[src/rtl/pc_sequencer_if.sv]
// Fetch-side bus of pc_sequencer: redirect requests and stall inputs in,
// fetch address and status out. The slave modport is the sequencer itself.
interface pc_sequencer_if #(
   parameter int INST_MEM_WIDTH = 14,
   parameter int NUM_SRC        = 4
);
   logic                                enable;
   logic                                fetch_ready;
   logic [NUM_SRC-1:0]                  redirect_valid;
   logic [NUM_SRC*INST_MEM_WIDTH-1:0]   redirect_pc;
   logic                                call;
   logic                                ret;
   logic [INST_MEM_WIDTH-1:0]           pc;
   logic                                pc_valid;
   logic                                redirect_pending;
   logic                                ras_empty;

   modport master (
      output enable, fetch_ready, redirect_valid, redirect_pc, call, ret,
      input  pc, pc_valid, redirect_pending, ras_empty
   );

   modport slave (
      input  enable, fetch_ready, redirect_valid, redirect_pc, call, ret,
      output pc, pc_valid, redirect_pending, ras_empty
   );
endinterface

[src/rtl/pc_sequencer.sv]
// Fetch-stage PC sequencer: prioritised redirects, stall-safe redirect capture, sequential increment.
// Define PC_SEQUENCER_RAS_EN to build the return-address stack; otherwise call/ret are ignored.
module pc_sequencer #(
   parameter int                          INST_MEM_WIDTH = 14,
   parameter int                          NUM_SRC        = 4,
   parameter int                          RAS_DEPTH      = 8,
   parameter logic [INST_MEM_WIDTH-1:0]   RESET_PC       = '0
) (
   input logic           CLK,
   input logic           reset_n,
   pc_sequencer_if.slave bus
);
   localparam int             W      = INST_MEM_WIDTH;
   localparam logic [W-1:0]   PC_ONE = W'(1);

   logic           advance;
   logic           any_redirect;
   logic           ras_hit;
   logic [W-1:0]   sel_pc;
   logic [W-1:0]   pc_q;
   logic [W-1:0]   pc_next;
   logic [W-1:0]   pc_inc;
   logic [W-1:0]   pend_pc;
   logic [W-1:0]   pend_pc_next;
   logic [W-1:0]   ras_top;
   logic           pc_valid_q;
   logic           pend_valid;
   logic           pend_valid_next;

   assign advance      = bus.enable & bus.fetch_ready;
   assign any_redirect = |bus.redirect_valid;
   assign pc_inc       = pc_q + PC_ONE;

   // Scan from the lowest-priority source upwards so source 0 is written last and wins.
   always_comb begin
      sel_pc = '0;
      for (int i = NUM_SRC - 1; i >= 0; i--) begin
         if (bus.redirect_valid[i]) sel_pc = bus.redirect_pc[i*W +: W];
      end
   end

   // NOTE: every output of this block gets a default first, so no path can infer a latch.
   always_comb begin
      pc_next         = pc_q;
      pend_valid_next = pend_valid;
      pend_pc_next    = pend_pc;
      if (advance) begin
         pend_valid_next = 1'b0;
         if (any_redirect)    pc_next = sel_pc;
         else if (pend_valid) pc_next = pend_pc;
         else if (ras_hit)    pc_next = ras_top;
         else                 pc_next = pc_inc;
      end else if (any_redirect) begin
         pend_valid_next = 1'b1;
         pend_pc_next    = sel_pc;
      end
   end

   // NOTE: state registers use non-blocking assignments so every flop samples pre-edge values.
   always_ff @(posedge CLK or negedge reset_n) begin
      if (!reset_n) begin
         pc_q       <= RESET_PC;
         pc_valid_q <= 1'b0;
         pend_valid <= 1'b0;
         pend_pc    <= '0;
      end else begin
         pc_q       <= pc_next;
         pc_valid_q <= 1'b1;
         pend_valid <= pend_valid_next;
         pend_pc    <= pend_pc_next;
      end
   end

   assign bus.pc               = pc_q;
   assign bus.pc_valid         = pc_valid_q;
   assign bus.redirect_pending = pend_valid;

`ifdef PC_SEQUENCER_RAS_EN
   localparam int              PW       = $clog2(RAS_DEPTH);
   localparam logic [PW-1:0]   PTR_ONE  = PW'(1);
   localparam logic [PW:0]     CNT_ONE  = (PW+1)'(1);
   localparam logic [PW:0]     CNT_FULL = (PW+1)'(RAS_DEPTH);

   logic [W-1:0]    ras_mem [RAS_DEPTH];
   logic [PW-1:0]   ras_ptr;
   logic [PW-1:0]   ptr_popped;
   logic [PW:0]     ras_count;
   logic [PW:0]     cnt_popped;
   logic            ras_upd;
   logic            ras_pop;
   logic            ras_push;

   // Redirect or pending-consume cycles fetch down a wrong path, so their call/ret are dropped.
   assign ras_upd    = advance & ~any_redirect & ~pend_valid;
   assign ras_hit    = bus.ret & (ras_count != '0);
   assign ras_pop    = ras_upd & ras_hit;
   assign ras_push   = ras_upd & bus.call;
   assign ras_top    = ras_mem[ras_ptr - PTR_ONE];
   assign ptr_popped = ras_pop ? ras_ptr - PTR_ONE : ras_ptr;
   assign cnt_popped = ras_pop ? ras_count - CNT_ONE : ras_count;

   always_ff @(posedge CLK or negedge reset_n) begin
      if (!reset_n) begin
         ras_ptr   <= '0;
         ras_count <= '0;
      end else if (ras_push) begin
         ras_ptr   <= ptr_popped + PTR_ONE;
         ras_count <= (cnt_popped == CNT_FULL) ? CNT_FULL : cnt_popped + CNT_ONE;
      end else begin
         ras_ptr   <= ptr_popped;
         ras_count <= cnt_popped;
      end
   end

   // NOTE: stack storage is deliberately not reset; the count alone decides which entries are live.
   always_ff @(posedge CLK) begin
      if (ras_push) ras_mem[ptr_popped] <= pc_inc;
   end

   assign bus.ras_empty = (ras_count == '0);
`else
   logic unused_ras_in;

   assign unused_ras_in = bus.call ^ bus.ret;
   assign ras_hit       = 1'b0;
   assign ras_top       = '0;
   assign bus.ras_empty = 1'b1;
`endif

endmodule

[src/flat_wrapper.sv]
// flat-port wrapper written by rule: the top's interface ports become plain ports
module pc_sequencer_flat 
#(
   parameter int                          INST_MEM_WIDTH = 14,
   parameter int                          NUM_SRC        = 4,
   parameter int                          RAS_DEPTH      = 8,
   parameter logic [INST_MEM_WIDTH-1:0]   RESET_PC       = '0
)
  (CLK, reset_n, bus_enable, bus_fetch_ready, bus_redirect_valid, bus_redirect_pc, bus_call, bus_ret, bus_pc, bus_pc_valid, bus_redirect_pending, bus_ras_empty);
  pc_sequencer_if #(.INST_MEM_WIDTH(INST_MEM_WIDTH), .NUM_SRC(NUM_SRC)) bus_i ();
  input logic CLK;
  input logic reset_n;
  input wire logic [$bits(bus_i.enable)-1:0] bus_enable;
  input wire logic [$bits(bus_i.fetch_ready)-1:0] bus_fetch_ready;
  input wire logic [$bits(bus_i.redirect_valid)-1:0] bus_redirect_valid;
  input wire logic [$bits(bus_i.redirect_pc)-1:0] bus_redirect_pc;
  input wire logic [$bits(bus_i.call)-1:0] bus_call;
  input wire logic [$bits(bus_i.ret)-1:0] bus_ret;
  output wire logic [$bits(bus_i.pc)-1:0] bus_pc;
  output wire logic [$bits(bus_i.pc_valid)-1:0] bus_pc_valid;
  output wire logic [$bits(bus_i.redirect_pending)-1:0] bus_redirect_pending;
  output wire logic [$bits(bus_i.ras_empty)-1:0] bus_ras_empty;
  assign bus_i.enable = bus_enable;
  assign bus_i.fetch_ready = bus_fetch_ready;
  assign bus_i.redirect_valid = bus_redirect_valid;
  assign bus_i.redirect_pc = bus_redirect_pc;
  assign bus_i.call = bus_call;
  assign bus_i.ret = bus_ret;
  assign bus_pc = bus_i.pc;
  assign bus_pc_valid = bus_i.pc_valid;
  assign bus_redirect_pending = bus_i.redirect_pending;
  assign bus_ras_empty = bus_i.ras_empty;
  pc_sequencer #(.INST_MEM_WIDTH(INST_MEM_WIDTH), .NUM_SRC(NUM_SRC), .RAS_DEPTH(RAS_DEPTH), .RESET_PC(RESET_PC)) u_core (.CLK(CLK), .reset_n(reset_n), .bus(bus_i));
endmodule
[config.mk]
export PLATFORM = ihp-sg13g2
export DESIGN_NAME = pc_sequencer_flat
export DESIGN_NICKNAME = d
export VERILOG_FILES = /design/src/rtl/pc_sequencer_if.sv /design/src/rtl/pc_sequencer.sv /design/src/flat_wrapper.sv
export SDC_FILE = /design/constraint.sdc
export NUM_CORES = 1
export LEC_CHECK = 0
export BUFFER_PORTS_ARGS = -buffer_cell sg13g2_buf_2
export CAP_MARGIN = 5
export CORE_ASPECT_RATIO = 1.1
export CORE_MARGIN = 30
export CORE_UTILIZATION = 47
export CTS_BUF_LIST = sg13g2_buf_4 sg13g2_buf_8 sg13g2_buf_16
export DETAILED_ROUTE_END_ITERATION = 8
export MAX_ROUTING_LAYER = Metal4
export PLACE_DENSITY_LB_ADDON = 0.15
export SLEW_MARGIN = 20
export SYNTH_ARGS = -nofsm -noshare
export SYNTH_HDL_FRONTEND = slang
export SYNTH_SLANG_ARGS = --single-unit
[constraint.sdc]
create_clock -name CLK -period 1.14 [get_ports CLK]
set_input_delay 0.057 -clock CLK [delete_from_list [all_inputs] [get_ports CLK]]
set_output_delay 0.057 -clock CLK [all_outputs]
set_load 0.05 [all_outputs]
==> summary.txt, run 1 <==
Yosys
  • Synthesized instance count: 256
  • Syn avg cell area: 14.51 sq um
  • Largest cells by area after synthesis: dfrbpq_1 (40%), o21ai_1 (8.1%), a21oi_1 (4.9%)
  • Post-synthesis sequential area ratio: 0.3957
  • Main flop type after synthesis: dfrbpq_1
  • Synth top area share: 0.3957
  • Mapped cell area: 3714 sq um
  • Yosys top cell by area: dfrbpq_1
  • Synth warn: 1
  • Synth cell types: 33
  • #FFs+latches synth: 30

STA
  • Count of final hold-check violations: 0
  • Final TNS setup: 0 ns
  • Slew headroom: 0.9126
  • WHS: 0.06577 ns
  • Max Slew Vio Count: 0
  • Setup violators final: 0
  • Crit share post-route: 0.9692
  • Pins over their fanout limit: 0
  • Final min period: 1.105 ns
  • Worst-margin pin slew: 0.2192 ns
  • Top achievable clock speed: 905.1 MHz
  • Worst Skew: 0.002434 ns
  • RSZ-0062 raised after global routing: yes

Worst setup path
  • Critical-path cell list: nand4_1, nor4_1, buf_1, mux2_1, o21ai_1, a22oi_1
  • Worst path max stage delay: 0.19 ns
  • Top delay family on crit path: simple AND/OR/NAND/NOR gates
  • Slowest-stage cell, CP: dfrbpq_2
  • CP Data Required Time: 1.23 ns
  • Critical path type: register to register
  • CP Max Fanout: 2
  • CP Launch Type: register
  • Buf+Inv Stages, Crit Path: 1
  • Worst r2r dst: u_core.bus.pc[13]$_DFFE_PN0P_
  • Reg-to-Reg Start: u_core.bus.pc[3]$_DFFE_PN0P_
  • R2R cell count: 6
  • Setup slack, reg-to-reg: 0.04 ns
  • WP data arrival: 1.20 ns
  • CP Capture Type: register

Die
  • Tapcells: 0
  • Die footprint: 22,180 sq um
  • Number of cell rows: 24
  • Die Ht: 153.2 microns
  • Chip width: 144.8 microns
  • I/O pin total: 83
  • Core box area: 7664 sq um
  • Initial Util: 0.4846

Power
  • Power per cell area: 616.9 nW/um^2
  • Sequential power share: 0.558
  • Logic pwr share: 0.254
  • Max VDD drop: 0.006518 V
  • Pint: 2.201 mW
  • Net Sw Frac: 0.2600
  • Net Switching: 0.7736 mW
  • Clock share of power: 0.188
  • Leakage Power: 204.1 nW
  • Design Power: 2.975 mW

Layout
  • Most frequent cells in the layout: buf_2 (88), buf_1 (40), o21ai_1 (33)
  • Final Cell Area: 4823 sq um
  • Fin nets: 445
  • Area grow syn2layout: 29.85%
  • Ant. Diodes: 0
  • Share of cells above drive strength 1: 0.2950
  • Most common cell after layout, fill and taps aside: buf_2

Clocking
  • H-Tree Level Count: 3
  • Clock sinks: 30
  • Clock slew at reported path FFs: 0.04 ns
  • Clock latency on the worst-skew pair: 0.21 ns
  • Clk root buf: buf_4
  • Max Root-Sink Buffers: 2
  • CTS Buf Count: 9
  • CTS tree: built

GRT
  • Pin count of the biggest net entering global routing: 9
  • Overflow after GRT: 0
  • Tot GR Track Use: 0.08251
  • Initial antenna violation count: 0
  • Vias in the first global route: 2,285
  • First-pass GRT wire length: 14,800 microns

Drt
  • DR iter-0 viols: 123
  • Metal3 Routed Length: 5177 microns
  • Final wirelength: 10,070 microns
  • Metal4 WL post-DR: 376 microns
  • Routed Metal2 length: 4513 microns
  • DRC errors left: 0
  • DR WL/cell: 26.28 microns
  • TritonRoute pass-1 iters: 4
  • Post-route antenna net violation count: 0
  • Vias per cell: 5.822
  • Total number of vias: 2,230

Worst hold path
  • Worst hold path class: input pin to asynchronous set/reset pin

Place
  • DP Area: 4632 sq um
  • Post-DP HPWL: 8458 microns
  • GPL Wtd Cong: 0.7263
  • IO buf count: 79

Status
  • Status: complete, no violations

Run
  • Max cap viols: 0
how the worst max path moves through the flow:
stage                            startpoint                            end  cells after the start
5_1_grt        u_core.bus.pc[1]$_DFFE_PN0P_   u_core.bus.pc[8]$_DFFE_PN0P_                      6
3_5_place_dp   u_core.bus.pc[0]$_DFFE_PN0P_  u_core.bus.pc[11]$_DFFE_PN0P_                      6
3_3_place_gp   u_core.bus.pc[3]$_DFFE_PN0P_   u_core.bus.pc[7]$_DFFE_PN0P_                      6
2_1_floorplan  u_core.bus.pc[0]$_DFFE_PN0P_  u_core.bus.pc[13]$_DFFE_PN0P_                      5
4_1_cts        u_core.bus.pc[3]$_DFFE_PN0P_   u_core.bus.pc[7]$_DFFE_PN0P_                      6
6_report       u_core.bus.pc[3]$_DFFE_PN0P_  u_core.bus.pc[13]$_DFFE_PN0P_                      6
cell usage after synthesis, types with 2 or more instances:
master	instances
nand3_1	6
a21o_1	6
buf_8	2
nand2_1	24
nor2b_1	5
nor3_1	19
a21oi_1	20
buf_4	4
mux2_1	8
nand2b_1	14
o21ai_1	33
a22oi_1	11
buf_1	6
nor4_2	2
xnor2_1	2
and2_1	2
nor2_1	16
a221oi_1	8
buf_2	7
and4_1	2
nor4_1	7
inv_1	9
nand4_1	4
dfrbpq_1	30
timing repair:
| item | in CTS | in global routing |
|---|---|---|
| hold buffers | 0 | 0 |
| setup buffers | 0 | 2 |
| gates resized for setup | 0 | 4 |
| setup endpoints to repair | 0 | 5 |
worst reg2reg max path, stage by stage, from the launching register on:
cell and delay, ns:
dfrbpq_2 0.19, nand4_1 0.18, nor4_1 0.17, buf_1 0.13, mux2_1 0.17, o21ai_1 0.09
a22oi_1 0.07
kinds of logic (layout without fill, tap and decap cells):
| kind of cell | Yosys count | in the layout | synth area share |
|---|---|---|---|
| XOR/XNOR | 3 | 3 | 0.01173 |
| multiplexers | 9 | 9 | 0.04446 |
| AO/OA/AOI/OAI | 78 | 78 | 0.2134 |
| buffers and inverters | 28 | 154 | 0.07035 |
| other | 1 | 2 | 0.001954 |
| AND/OR/NAND/NOR | 107 | 107 | 0.2624 |
| flip-flops | 30 | 30 | 0.3957 |
power by group through the flow:
stage          clock network (mW)  registers, mW  logic (mW)
6_report                    0.560           1.66       0.755
3_3_place_gp                    0           1.67       0.739
2_1_floorplan                   0           1.85       0.287
3_5_place_dp                    0           1.67       0.751
4_1_cts                     0.573           1.66       0.756
5_1_grt                     0.612           1.67       0.823
flip-flops by register name (all words and copies together), names as in the netlist:
register and flops:
u_core.bus.pc 14, u_core.pend_pc 14, u_core.bus.pc_valid 1, u_core.bus.redirect_pending 1
layout make-up:
cell class              count  area (sq um)
tie cells                   2         14.52
inverters                   9         48.99
multi-input cells         197          1983
clock buffers               9         130.6
fillers                   422          2841
clock inverters             6         32.66
flip-flops and latches     30          1486
repair buffers            130          1127
per-layer routing:
layer / vias to the layer above / GRT usage / part of all wire
Metal5: - / - / 0
Metal4: 0 / 0 / 0.037
Metal3: 56 / 0.1084 / 0.51
Metal2: 976 / 0.1315 / 0.45
Metal1: 1198 / - / -
through the flow:
step	cells	util	setup slack, ns
2_1_floorplan	257	-	-0.02537
3_3_place_gp	366	0.6044	0.05648
3_5_place_dp	366	0.6044	0.02069
4_1_cts	381	0.6257	0.008631
5_1_grt	383	0.6293	-0.03431
6_report	383	0.6293	0.03512
(Power assumes the default switching activity.)
==> run 2: changes to the inputs <==
BUFFER_PORTS_ARGS = default   (was -buffer_cell sg13g2_buf_2)
CORE_UTILIZATION = 55   (was 47)
DONT_BUFFER_PORTS = 1   (was default)
==> run 2 against run 1 <==
Clock power is 4.3% higher. Fmax increased by 1.9%. Setup slack improved by 0.020 ns. Flip-flop and latch count is the same. Total power fell by 3.1%. Combinational power fell by 16%. Utilization rose by 0.99 points. Count of clock-buffer cells in the layout unchanged. Non-clock buffer count fell by 78.
==> summary.txt, run 2 (synthesis results as in run 1) <==
Place
  • Post-Place Setup Slack: 0.01966 ns (-0.001035 ns)
  • DP Area: 3856 sq um (-17%)
  • Post-DP HPWL: 7585 microns (-10%)
  • GPL Wtd Cong: 0.7562 (+4.1%)
  • IO buf count: 0 (-100%)
  • Cell Count Post-Placement: 281 (-23%)

Clocking
  • Max Root-Sink Buffers: 2 (unchanged)
  • H-Tree Level Count: 3 (unchanged)
  • CTS Buf Count: 9 (unchanged)
  • Clk root buf: buf_4
  • CTS tree: built
  • Clock sinks: 30 (unchanged)
  • Clock slew at reported path FFs: 0.04 ns (about the same)
  • Clock latency on the worst-skew pair: 0.23 ns (+0.02 ns)

Layout
  • Final Cell Area: 4133 sq um (-14%)
  • Final Non-Filler Cells: 305 (-20%)
  • Ant. Diodes: 0 (unchanged)
  • Fin nets: 367 (-18%)
  • Most common cell after layout, fill and taps aside: buf_1
  • Most frequent cells in the layout: buf_1 (38), o21ai_1 (33), nand2_1 (23)
  • Final core occ: 0.6392 (+0.009908)
  • Area grow syn2layout: 11.28%
  • Share of cells above drive strength 1: 0.1115 (-0.1836)

Die
  • Die footprint: 20,220 sq um (-8.8%)
  • I/O pin total: 83 (unchanged)
  • Number of cell rows: 22 (-8.3%)
  • Chip width: 138.4 microns (-4.4%)
  • Initial Util: 0.5744 (+0.08974)
  • Tapcells: 0 (unchanged)
  • Core box area: 6467 sq um (-16%)
  • Die Ht: 146.2 microns (-4.6%)

Worst setup path
  • Worst path max stage delay: 0.20 ns (about the same)
  • CP Data Required Time: 1.24 ns (about the same)
  • Setup slack, reg-to-reg: 0.06 ns (+0.02 ns)
  • Worst r2r dst: u_core.bus.pc[7]$_DFFE_PN0P_
  • Reg-to-Reg Start: u_core.bus.pc[0]$_DFFE_PN0P_
  • Critical-path cell list: buf_2, and4_1, and4_1, nand3b_1, and3_1, o21ai_1
  • Critical path's most frequent cell: and4_1
  • Slowest-stage cell, CP: and4_1
  • R2R cell count: 6 (unchanged)
  • CP Launch Type: register
  • CP Capture Type: register
  • CP Max Fanout: 8 (+6)
  • WP data arrival: 1.19 ns (about the same)
  • Critical path type: register to register

Drt
  • DR iter-0 viols: 175 (+42%)
  • Total number of vias: 1,975 (-11%)
  • TritonRoute pass-1 iters: 4 (unchanged)
  • Vias per cell: 6.475 (+11%)
  • Final wirelength: 9526 microns (-5.4%)
  • Post-route antenna net violation count: 0 (unchanged)
  • DRC errors left: 0 (unchanged)
  • DR WL/cell: 31.23 microns (+19%)

GRT
  • Vias in the first global route: 1,998 (-13%)
  • Pin count of the biggest net entering global routing: 31 (+22)
  • Tot GR Track Use: 0.08817 (+0.005658)
  • Overflow after GRT: 0 (unchanged)
  • Initial antenna violation count: 0 (unchanged)
  • First-pass GRT wire length: 14,000 microns (-5.4%)

Worst hold path
  • Worst hold path class: input pin to register
  • HP Start: bus_redirect_valid[0]
  • Hold EP: u_core.bus.pc[1]$_DFFE_PN0P_
  • Hold path depth: 2

STA
  • Slew headroom: 0.8759 (-0.03666)
  • Worst Skew: 0.007378 ns (+0.004944 ns)
  • Count of final hold-check violations: 0 (unchanged)
  • Crit share post-route: 0.9515 (-0.01764)
  • Setup violators final: 0 (unchanged)
  • Final min period: 1.085 ns (-0.02011 ns)
  • Top achievable clock speed: 921.9 MHz (+1.9%)
  • WHS: 0.008160 ns (-0.05761 ns)
  • Worst-margin pin slew: 0.3111 ns (+0.09192 ns)
  • Final setup margin: 0.05524 ns (+0.02011 ns)
  • Final TNS setup: 0 ns (unchanged)
  • Max Slew Vio Count: 0 (unchanged)
  • RSZ-0062 raised after global routing: yes
  • Pins over their fanout limit: 0 (unchanged)

Run
  • Max cap viols: 0 (unchanged)

Power
  • Sequential power share: 0.577 (+0.019)
  • Max VDD drop: 0.005785 V (-11%)
  • Pint: 2.124 mW (-3.5%)
  • Logic pwr share: 0.220 (-0.034)
  • Clock share of power: 0.203 (+0.015)
  • Net Sw Frac: 0.2628 (+0.002771)
  • Design Power: 2.882 mW (-3.1%)
  • Net Switching: 0.7573 mW (-2.1%)
  • Power per cell area: 697.2 nW/um^2 (+13%)
  • Leakage Power: 161.6 nW (-21%)

Status
  • Status: complete, no violations
[run 2: cell types whose count changed in the layout (fill, tap and decap cells not counted), moves of 2 or more]
| cell | change |
|---|---|
| buf_1 | -2 |
| buf_2 | -80 |
| buf_4 | +2 |
| dlygate4sd3_1 | +3 |
[run 2: worst max-delay path by stage]
stage	to	from	depth (start not counted)	slack (ns)
2_1_floorplan	u_core.bus.pc[13]$_DFFE_PN0P_	u_core.bus.pc[0]$_DFFE_PN0P_	5	-0.03
3_3_place_gp	u_core.bus.pc[7]$_DFFE_PN0P_	u_core.bus.pc[0]$_DFFE_PN0P_	6	0.02
3_5_place_dp	u_core.bus.pc[7]$_DFFE_PN0P_	u_core.bus.pc[0]$_DFFE_PN0P_	6	0.02
4_1_cts	u_core.bus.pc[7]$_DFFE_PN0P_	u_core.bus.pc[1]$_DFFE_PN0P_	6	0.001
5_1_grt	u_core.bus.pc[13]$_DFFE_PN0P_	u_core.bus.pc[10]$_DFFE_PN0P_	6	-0.007
6_report	u_core.bus.pc[7]$_DFFE_PN0P_	u_core.bus.pc[0]$_DFFE_PN0P_	6	0.06
[run 2: cell type report]
cell class / instances / area, sq um
Inverter: 9 / 48.99
Timing Repair Buffer: 52 / 440.9
Clock buffer: 9 / 130.6
Sequential cell: 30 / 1486
Multi-Input combinational cell: 197 / 1980
Clock inverter: 6 / 32.66
Tie cell: 2 / 14.52
Fill cell: 359 / 2333
[run 2: layer usage]
metal   track usage  routed length (microns)  vias to the layer above
Metal3       0.1126                     4898                       47
Metal2       0.1449                     4239                      884
Metal4            0                      388                        0
Metal5            -                        0                        -
Metal1            -                        -                     1044
[run 2: power by group through the flow]
stage                     clock network, mW  registers [mW]  logic [mW]
after CTS                             0.598            1.67       0.619
final                                 0.584            1.66       0.635
after floorplan                           0            1.85       0.287
after global placement                    0            1.67       0.584
after detailed placement                  0            1.68       0.594
after global routing                  0.652            1.67       0.694
[run 2: worst max-delay path: cells and delay by family, from the launching register on]
kind,cells,cell delay (ns)
buffers and inverters,1,0.11
flip-flops,1,0.19
AO/OA/AOI/OAI,1,0.07
AND/OR/NAND/NOR,4,0.58
[run 2: repair_timing]
item	4_1_cts	5_1_grt
resized for setup	1	6
setup buffers	0	1
hold endpoints to repair	32	0
pin swaps	0	5
hold buffers	3	0
endpoints found under the setup margin	1	7
==> run 3: changes to the inputs <==
CAP_MARGIN = 20   (was 5)
CORE_UTILIZATION = 57   (was 55)
CTS_BUF_LIST = default   (was sg13g2_buf_4 sg13g2_buf_8 sg13g2_buf_16)
==> run 3 against run 2 <==
Cell area decreased by 1.2%. Sequential power hardly changed. Largest power group unchanged. Non-clock buffer count fell by 7. Critical endpoint is now u_core.bus.pc[12]$_DFFE_PN0P_. Worst hold slack better by 0.0096 ns. Fmax decreased by 1.4%. Total power down 0.29%. Combinational power shrank 5.5%. Clock power grew 3%. Flip-flop and latch count unchanged. Critical path type unchanged. Count of clock-buffer cells in the layout increased by 5. Utilization increased by 0.41 points. Register-to-register slack hardly changed.
==> summary.txt, run 3 (synthesis results as in run 1) <==
GRT
  • Pin count of the biggest net entering global routing: 31 (unchanged)
  • Tot GR Track Use: 0.08300 (-0.005172)
  • Overflow after GRT: 0 (unchanged)
  • Initial antenna violation count: 0 (unchanged)
  • Vias in the first global route: 1,898 (-5.0%)
  • First-pass GRT wire length: 12,920 microns (-7.7%)

Worst setup path
  • Slowest-stage cell, CP: dfrbpq_2
  • WP data arrival: 1.19 ns (about the same)
  • Critical-path cell list: nand4_1, buf_1, nor4_2, nand2_1, nand3_1, nand4_1
  • Critical path's most frequent cell: nand4_1
  • Critical path type: register to register
  • Reg-to-Reg Start: u_core.bus.pc[0]$_DFFE_PN0P_
  • Worst path max stage delay: 0.19 ns (about the same)
  • CP Data Required Time: 1.23 ns (about the same)
  • Worst r2r dst: u_core.bus.pc[12]$_DFFE_PN0P_
  • CP Capture Type: register
  • CP Max Fanout: 4 (-4)
  • R2R cell count: 6 (unchanged)
  • CP Launch Type: register
  • Setup slack, reg-to-reg: 0.04 ns (about the same)

STA
  • Count of final hold-check violations: 0 (unchanged)
  • WHS: 0.01771 ns (+0.009551 ns)
  • Worst-margin pin slew: 0.3067 ns (-0.004381 ns)
  • Slew headroom: 0.8777 (+0.001747)
  • Pins over their fanout limit: 0 (unchanged)
  • Crit share post-route: 0.9646 (+0.01304)
  • Final TNS setup: 0 ns (unchanged)
  • Max Slew Vio Count: 0 (unchanged)
  • Final min period: 1.100 ns (+0.01486 ns)
  • RSZ-0062 raised after global routing: yes
  • Final setup margin: 0.04037 ns (-0.01486 ns)
  • Setup violators final: 0 (unchanged)
  • Top achievable clock speed: 909.4 MHz (-1.4%)
  • Worst Skew: 0.008204 ns (+0.0008260 ns)

Worst hold path
  • Hold EP: u_core.bus.pc[1]$_DFFE_PN0P_
  • Worst hold path class: input pin to register
  • HP Start: bus_redirect_pc[1]
  • Hold path depth: 2 (unchanged)

Drt
  • DR WL/cell: 30.36 microns (-2.8%)
  • TritonRoute pass-1 iters: 4 (unchanged)
  • Post-route antenna net violation count: 0 (unchanged)
  • Total number of vias: 1,945 (-1.5%)
  • DRC errors left: 0 (unchanged)
  • Vias per cell: 6.505 (+0.46%)
  • DR iter-0 viols: 85 (-51%)
  • Final wirelength: 9079 microns (-4.7%)

Place
  • Post-DP HPWL: 7409 microns (-2.3%)
  • IO buf count: 0 (unchanged)
  • GPL Wtd Cong: 0.7502 (-0.79%)
  • Post-Place Setup Slack: 0.03739 ns (+0.01773 ns)

Die
  • Initial Util: 0.5852 (+0.01084)
  • I/O pin total: 83 (unchanged)
  • Number of cell rows: 22 (unchanged)
  • Tapcells: 0 (unchanged)
  • Core box area: 6347 sq um (-1.9%)
  • Chip width: 137.0 microns (-1.0%)
  • Die Ht: 144.7 microns (-1.0%)
  • Die footprint: 19,810 sq um (-2.0%)

Layout
  • Fillers: 362 (+0.84%)
  • Fin nets: 360 (-1.9%)
  • Final core occ: 0.6432 (+0.004056)
  • Share of cells above drive strength 1: 0.09365 (-0.01783)
  • Most common cell after layout, fill and taps aside: buf_1
  • Multi-input gate area: 1994 sq um (+0.73%)
  • Ant. Diodes: 0 (unchanged)
  • Register Area: 1486 sq um (unchanged)
  • Most frequent cells in the layout: buf_1 (43), o21ai_1 (33), nand2_1 (24)
  • Area grow syn2layout: 9.917%

Clocking
  • CTS Buf Count: 9 (unchanged)
  • H-Tree Level Count: 3 (unchanged)
  • Clock latency on the worst-skew pair: 0.22 ns (about the same)
  • Clock sinks: 30 (unchanged)
  • Clk root buf: buf_4
  • Max Root-Sink Buffers: 2 (unchanged)
  • Clock slew at reported path FFs: 0.03 ns (about the same)
  • CTS tree: built

Power
  • Max VDD drop: 0.007908 V (+37%)
  • Design Power: 2.874 mW (-0.29%)
  • Power per cell area: 703.9 nW/um^2 (+0.95%)
  • Leakage Power: 154.4 nW (-4.5%)

Status
  • Status: complete, no violations

Run
  • Max cap viols: 0 (unchanged)
==> run 3: cell types whose count changed in the layout (fill, tap and decap cells not counted) <==
cell	delta
buf_1	+5
buf_2	-4
buf_4	-3
inv_1	-4
nand2_1	+1
nand2_2	-1
nor3_1	-1
nor3_2	+1
nor4_1	-1
nor4_2	+1
==> run 3: metal layers <==
layer | wire length, microns | GRT usage | vias up
Metal3 | 4627 | 0.1055 | 37
Metal2 | 4238 | 0.1352 | 877
Metal1 | - | - | 1031
Metal5 | 0 | - | -
Metal4 | 214 | 0.001575 | 0
==> run 3: worst max path at each step <==
stage / startpoint / end / slack [ns] / depth (start not counted)
after floorplan: u_core.bus.pc[0]$_DFFE_PN0P_ / u_core.bus.pc[13]$_DFFE_PN0P_ / -0.03 / 5
after global placement: u_core.bus.pc[12]$_DFFE_PN0P_ / u_core.bus.pc[13]$_DFFE_PN0P_ / 0.06 / 5
after detailed placement: u_core.bus.pc[3]$_DFFE_PN0P_ / u_core.bus.pc[12]$_DFFE_PN0P_ / 0.04 / 6
after CTS: u_core.bus.pc[3]$_DFFE_PN0P_ / u_core.bus.pc[12]$_DFFE_PN0P_ / 0.02 / 6
after global routing: u_core.bus.pc[1]$_DFFE_PN0P_ / u_core.bus.pc[10]$_DFFE_PN0P_ / -0.02 / 6
final: u_core.bus.pc[0]$_DFFE_PN0P_ / u_core.bus.pc[12]$_DFFE_PN0P_ / 0.04 / 6
==> run 3: area by class of cell <==
type                       instances  share of cell area
timing repair buffer              45             0.08844
clock buffer                      14             0.04089
sequential                        30              0.3640
multi-input combinational        197              0.4884
clock inverter                     2            0.002667
inverter                           9             0.01200
tie                                2            0.003556
==> run 3: per-stage QoR <==
| stage | instances | cell area (sq um) |
|---|---|---|
| 2_1_floorplan | 257 | 3738 |
| 3_3_place_gp | 275 | 3799 |
| 3_5_place_dp | 275 | 3799 |
| 4_1_cts | 294 | 4026 |
| 5_1_grt | 299 | 4082 |
| 6_report | 299 | 4082 |
==> run 3: worst max-delay path, delay by kind of cell (launching register included) <==
| family | cells | cell delay [ns] |
|---|---|---|
| buf+inv | 1 | 0.16 |
| flops | 1 | 0.19 |
| simple gates | 5 | 0.61 |
==> run 3: where the power goes <==
group / switching (mW) / internal, mW / total [mW]
sequential: 0.0668 / 1.60 / 1.67
clock: 0.260 / 0.342 / 0.602
combinational: 0.403 / 0.197 / 0.600
total: 0.729 / 2.14 / 2.87
==> run 3: what timing repair did <==
item                                    CTS  global route
hold endpoints to repair                 31             0
setup buffers                             0             0
gates resized for setup                   0             3
endpoints found under the setup margin    0             6
hold buffers                              3             0
